<file path="config.mk">
export PLATFORM = ihp-sg13g2
export DESIGN_NAME = sevenseg_reader
export DESIGN_NICKNAME = d
export VERILOG_FILES = /design/src/rtl/sevenseg_reader.sv
export SDC_FILE = /design/constraint.sdc
export NUM_CORES = 1
export LEC_CHECK = 0
export ABC_AREA = 0
export BUFFER_PORTS_ARGS = -buffer_cell sg13g2_buf_2
export CAP_MARGIN = 15
export CORE_ASPECT_RATIO = 1.75
export CORE_UTILIZATION = 50
export DETAILED_ROUTE_END_ITERATION = 10
export GPL_TIMING_DRIVEN = 1
export HOLD_SLACK_MARGIN = 0.03
export PLACE_DENSITY = 0.77
export SYNTH_ARGS = -nofsm -noshare
export SYNTH_HDL_FRONTEND = slang
export SYNTH_SLANG_ARGS = --single-unit
</file>
<file path="constraint.sdc">
create_clock -name clock -period 2.84 [get_ports clock]
set_input_delay 0.284 -clock clock [delete_from_list [all_inputs] [get_ports clock]]
set_output_delay 0.284 -clock clock [all_outputs]
set_load 0.01 [all_outputs]
</file>
<file path="src/rtl/sevenseg_reader.sv">
// Readback monitor for a multiplexed active-low 7-segment bus: recovers per-digit values
// after STABLE_CYCLES identical samples. Define SEVENSEG_READER_ERR_EN to commit invalid patterns.
module sevenseg_reader #(
  parameter int unsigned NUM_DIGITS    = 4,
  parameter int unsigned STABLE_CYCLES = 4
) (
  input  logic                    clock,
  input  logic                    resetn,
  input  logic [6:0]              seg_in,
  input  logic [NUM_DIGITS-1:0]   anode_in,
  output logic [4*NUM_DIGITS-1:0] digits,
  output logic [NUM_DIGITS-1:0]   digit_valid,
  output logic [NUM_DIGITS-1:0]   pattern_err,
  output logic                    out_valid,
  input  logic                    out_ready,
  output logic [7:0]              out_idx,
  output logic [3:0]              out_val,
  output logic                    out_err,
  output logic                    ovf
);

  localparam logic [7:0] STABLE = 8'(STABLE_CYCLES);

  logic [6:0]              r_seg;
  logic [NUM_DIGITS-1:0]   r_anode;
  logic [7:0]              r_cnt;
  logic [7:0]              r_cand_idx;
  logic [6:0]              r_cand_seg;
  logic [4*NUM_DIGITS-1:0] r_digits;
  logic [NUM_DIGITS-1:0]   r_dvalid;
  logic [NUM_DIGITS-1:0]   r_perr;
  logic                    r_out_valid;
  logic [7:0]              r_out_idx;
  logic [3:0]              r_out_val;
  logic                    r_out_err;
  logic                    r_ovf;

  logic [7:0] w_idx;
  logic [7:0] w_nlow;
  logic       w_active;
  logic [3:0] w_val;
  logic       w_invalid;
  logic       w_inv_eff;
  logic       w_same;
  logic [7:0] w_cnt_nxt;
  logic       w_reach;
  logic       w_commit;
  logic [3:0] w_old_val;
  logic       w_old_dv;
  logic       w_old_err;
  logic       w_change;

  always_comb begin
    w_idx  = '0;
    w_nlow = '0;
    for (int unsigned i = 0; i < NUM_DIGITS; i++) begin
      if (!r_anode[i]) begin
        w_idx  = 8'(i);
        w_nlow = w_nlow + 8'd1;
      end
    end
    w_active = (w_nlow == 8'd1);
  end

  always_comb begin
    w_val     = '0;
    w_invalid = 1'b0;
    case (r_seg)
      7'b1000000: w_val = 4'd0;
      7'b1111001: w_val = 4'd1;
      7'b0100100: w_val = 4'd2;
      7'b0110000: w_val = 4'd3;
      7'b0011001: w_val = 4'd4;
      7'b0010010: w_val = 4'd5;
      7'b0000010: w_val = 4'd6;
      7'b1111000: w_val = 4'd7;
      7'b0000000: w_val = 4'd8;
      7'b0010000: w_val = 4'd9;
      default:    w_invalid = 1'b1;
    endcase
  end

  // A nonzero count implies the previous sample was an active digit.
  assign w_same = (r_cnt != '0) && (r_cand_idx == w_idx) && (r_cand_seg == r_seg);

  always_comb begin
    w_cnt_nxt = '0;
    if (w_active) begin
      if (!w_same)              w_cnt_nxt = 8'd1;
      else if (r_cnt == STABLE) w_cnt_nxt = STABLE;
      else                      w_cnt_nxt = r_cnt + 8'd1;
    end
  end

  assign w_reach = w_active && (w_cnt_nxt == STABLE) && !(w_same && (r_cnt == STABLE));

`ifdef SEVENSEG_READER_ERR_EN
  assign w_commit  = w_reach;
  assign w_inv_eff = w_invalid;
`else
  assign w_commit  = w_reach && !w_invalid;
  assign w_inv_eff = 1'b0;
`endif

  always_comb begin
    w_old_val = '0;
    w_old_dv  = 1'b0;
    w_old_err = 1'b0;
    for (int unsigned i = 0; i < NUM_DIGITS; i++) begin
      if (w_idx == 8'(i)) begin
        w_old_val = r_digits[4*i +: 4];
        w_old_dv  = r_dvalid[i];
        w_old_err = r_perr[i];
      end
    end
  end

  assign w_change = w_commit && (!w_old_dv || (w_old_val != w_val) || (w_old_err != w_inv_eff));

  always_ff @(posedge clock or negedge resetn) begin
    if (!resetn) begin
      r_seg       <= '0;
      r_anode     <= '0;
      r_cnt       <= '0;
      r_cand_idx  <= '0;
      r_cand_seg  <= '0;
      r_digits    <= '0;
      r_dvalid    <= '0;
      r_perr      <= '0;
      r_out_valid <= 1'b0;
      r_out_idx   <= '0;
      r_out_val   <= '0;
      r_out_err   <= 1'b0;
      r_ovf       <= 1'b0;
    end else begin
      r_seg      <= seg_in;
      r_anode    <= anode_in;
      r_cnt      <= w_cnt_nxt;
      r_cand_idx <= w_idx;
      r_cand_seg <= r_seg;
      if (w_commit) begin
        for (int unsigned i = 0; i < NUM_DIGITS; i++) begin
          if (w_idx == 8'(i)) begin
            r_digits[4*i +: 4] <= w_val;
            r_dvalid[i]        <= 1'b1;
            r_perr[i]          <= w_inv_eff;
          end
        end
      end
      // Slot reloads in the same cycle it is accepted, so a busy consumer never sees a gap.
      if (w_change && (!r_out_valid || out_ready)) begin
        r_out_valid <= 1'b1;
        r_out_idx   <= w_idx;
        r_out_val   <= w_val;
        r_out_err   <= w_inv_eff;
      end else begin
        if (w_change)                  r_ovf       <= 1'b1;
        if (r_out_valid && out_ready)  r_out_valid <= 1'b0;
      end
    end
  end

  assign digits      = r_digits;
  assign digit_valid = r_dvalid;
  assign pattern_err = r_perr;
  assign out_valid   = r_out_valid;
  assign out_idx     = r_out_idx;
  assign out_val     = r_out_val;
  assign out_err     = r_out_err;
  assign ovf         = r_ovf;

endmodule
</file>
==> results.md <==
* Status: completed
* Gates resized, CTS repair at 0
* Critical path buffers and inverters at 1
* Post-synth design cell area at slightly below 0.005 mm2
* WS Path Type: reg -> reg
* Antenna diode count at 0
* Longest individual stage delay on the worst path at 360 ps
* Remaining Overflow, GRT at 0
* Setup TNS at 0 ps
* Kind of start point of the critical path: flop
* Net count of the finished layout at 318
* Global routing usage summed across all routing layers at 7.01%
* Number of distinct library cells after synthesis at 38
* Post-route core utilization at 56.4%
* Critical path capture point type: flop
* Power after layout at 1.41 mW
* Max-slew violation total from the final report at 0
* Metal3 track demand over resource at 8.41%
* Vias in the first global route at 1,917
* Slew of the pin with the lowest slew margin at 511 ps
* Share of Yosys cell area claimed by the top area cell type at 55.5%
* Leakage Power at 290 nW
* Setup WS pre-CTS at 854 ps
* Path length in cells of the critical path at 7
* Setup repair after global routing missed its margin: false
* Placed instance area at 0.00526 mm2
* Average wire per cell in the routed design at 29.6 um
* Setup Skew at 4.85 ps
* Post-Layout Cell Count at roughly 300
* Sinks on the clock net at 56
* Wire length of the first global-routing pass at 13,700 um
* Max Freq at ~0.5 GHz
* Max capacitance violation total at 0
* Proportion of synthesized chip area in sequential cells at between 50 and 60%
* Hold_buf cts at 0
* Final Worst Setup Slack at 860 ps
* Boundary pin count at between 50 and 60
* Final estimated routing congestion in global placement at 0.478
* Area leader, netlist: dfrbpq_1
* Top flip-flop cell by instance count after synthesis: dfrbpq_1
* Number of instances in the placed design at 293
* Maximum number of pins on one net before global-route repair at 9
* Setup Buffers After CTS at 0
* Drt total wl at 8930 um
* Detail Route Antenna Nets at 0
* Row count at 34
* Crit-path leading delay family: simple AND/OR/NAND/NOR gates
* Cell area after layout at 0.00539 mm2
* Arrival time worst endpoint at 2100 ps
* Clock-pin slew on the worst setup and hold paths at 50 ps
* Number of warnings printed during yosys synthesis at 1
* CP required at 2960 ps
* Synth Register Bits at 56
* Die area at 0.0183 mm2
* Cell types occupying the most area after synthesis: dfrbpq_1 (56%), mux2_1 (8.8%), xor2_1 (4.7%)
* Final Hold Slack at 128 ps
* Tapcell count at 0
* Number of CTS-inserted buffers at 9
* Maximum count of clock buffers along a single path at 2
* Final setup violating endpoints at 0
* Share of final-layout standard cells stronger than drive strength 1 at between 20% and 30%
* Per-instance average area after synthesis at roughly 20 um2
* Cell at the root of the clock tree: buf_4
* Detailed-routing iteration count for the pre-antenna-repair pass at 4
* Final Cycle Share at 69.7%
* Antenna violations before repair at 0
* Via Count at 1,946
* Most Crowded Layer GR: Metal2
* GR Layer Usage Metal2 at 21.2%
* Worst ir drop on vdd at 2.21 mV
* Iteration-0 DRC count of the detailed router at 120
* Critical path cell sequence: inv_1 -> o21ai_1 -> xor2_1 -> nor4_2 -> nand4_1 -> nor3_2 -> mux2_1
* Worst Hold Path Cells at 1
* Normalized max-slew margin at approximately four fifths
* Min Clock Period, post-route at 1980 ps
* Final Hold Violating Endpoints at 0
* Crit-path slowest cell: nand4_1
* Power per cell area at 262 mW/mm2
* Initial core utilization at 51.7%
* Core footprint at 0.00956 mm2
* Source-to-sink clock delay at the later pin of the worst-skew pair at roughly 240 ps
* Number of DRC violations after detailed routing at 0
* TritonCTS clock tree: built
* Synthesized netlist cell count at 247
* Vias per std cell at ~6.4
* Width of the die at 110 um
* Max-fanout violation count at 0
* Crit-path max FO at 6
* Area growth syn-to-layout at 9.18%
* HPWL after detailed placement at 7220 um
* Count of input and output buffers at 41
* Metal4 demand-to-capacity share in global routing at less than 1%
* Number of H-tree levels at 3
* Die Ht at 166 um
* Register-to-Register Path Depth at 7
* Worst hold-check path type: in -> reg
final cells by class:
type	instances	area [um2]
clock buffers	9	131
fillers	504	4170
inverters	11	59.9
multi-input cells	161	1910
flip-flops and latches	56	2740
tie cells	11	79.8
repair buffers	54	466
synthesized netlist by cell type (5+ instances only):
library cell and count:
nor3_1 5, mux2_1 24, nand3_1 6, nand2_1 10, xnor2_1 6, buf_1 11
o21ai_1 11, nor2_1 18, xor2_1 16, a21oi_1 9, inv_1 11, dfrbpq_1 56
or2_1 5, nand3b_1 5, nand2b_1 5
placed cells by master, fill, tap and decap left out, types with 5 or more instances in the layout:
cell      instances
mux2_1           24
buf_1            13
nand3_1           6
buf_4             9
tielo            11
nor3_1            5
xnor2_1           6
or2_1             5
buf_2            41
xor2_1           16
a21oi_1           9
nand2_1          10
nand3b_1          5
o21ai_1          11
dfrbpq_1         56
nand2b_1          5
nor2_1           18
inv_1            11
registers in the layout, indices dropped and copies added, names as in the netlist:
register / cells
digit_valid: 4
r_cand_seg: 7
out_val: 4
r_seg: 7
out_valid: 1
digits: 16
r_cnt: 8
out_idx: 2
ovf: 1
r_anode: 4
r_cand_idx: 2
kinds of logic (layout without fill, tap and decap cells):
group | count (synthesis) | in the layout | share of synthesized area (%)
xor gates and xnor gates | 22 | 22 | 6.47
DFF | 56 | 56 | 55.5
buffers and inverters | 29 | 74 | 5.58
other | 1 | 11 | 0.147
muxes | 27 | 27 | 10.0
and+or+nand+nor | 84 | 84 | 16.5
AOI/OAI and AO/OA | 28 | 28 | 5.77
layer usage:
layer   routed length [um]  share of wire, %
Metal5                  15              0.17
Metal4                 412               4.6
Metal3                3060                34
Metal2                5440                61
worst paths after layout:
kind                                      start                      end  slack (ps)
max                        r_anode[2]$_DFF_PN0_    digits[8]$_DFFE_PN0P_         860
min                                   seg_in[4]       r_seg[4]$_DFF_PN0_         130
max reg2reg                r_anode[2]$_DFF_PN0_    digits[8]$_DFFE_PN0P_         860
min reg2reg                     ovf$_DFFE_PN0P_          ovf$_DFFE_PN0P_         300
max in group asynchronous                resetn  r_cand_seg[6]$_DFF_PN0_        1830
min in group asynchronous                resetn     r_anode[0]$_DFF_PN0_         250
where the power goes:
group | internal [mW] | total [mW] | switching (mW)
clock network | 0.117 | 0.270 | 0.153
logic | 0.0258 | 0.0661 | 0.0402
registers | 1.07 | 1.08 | 0.0113
total | 1.21 | 1.41 | 0.204
Power figures use the tool's default switching activity.
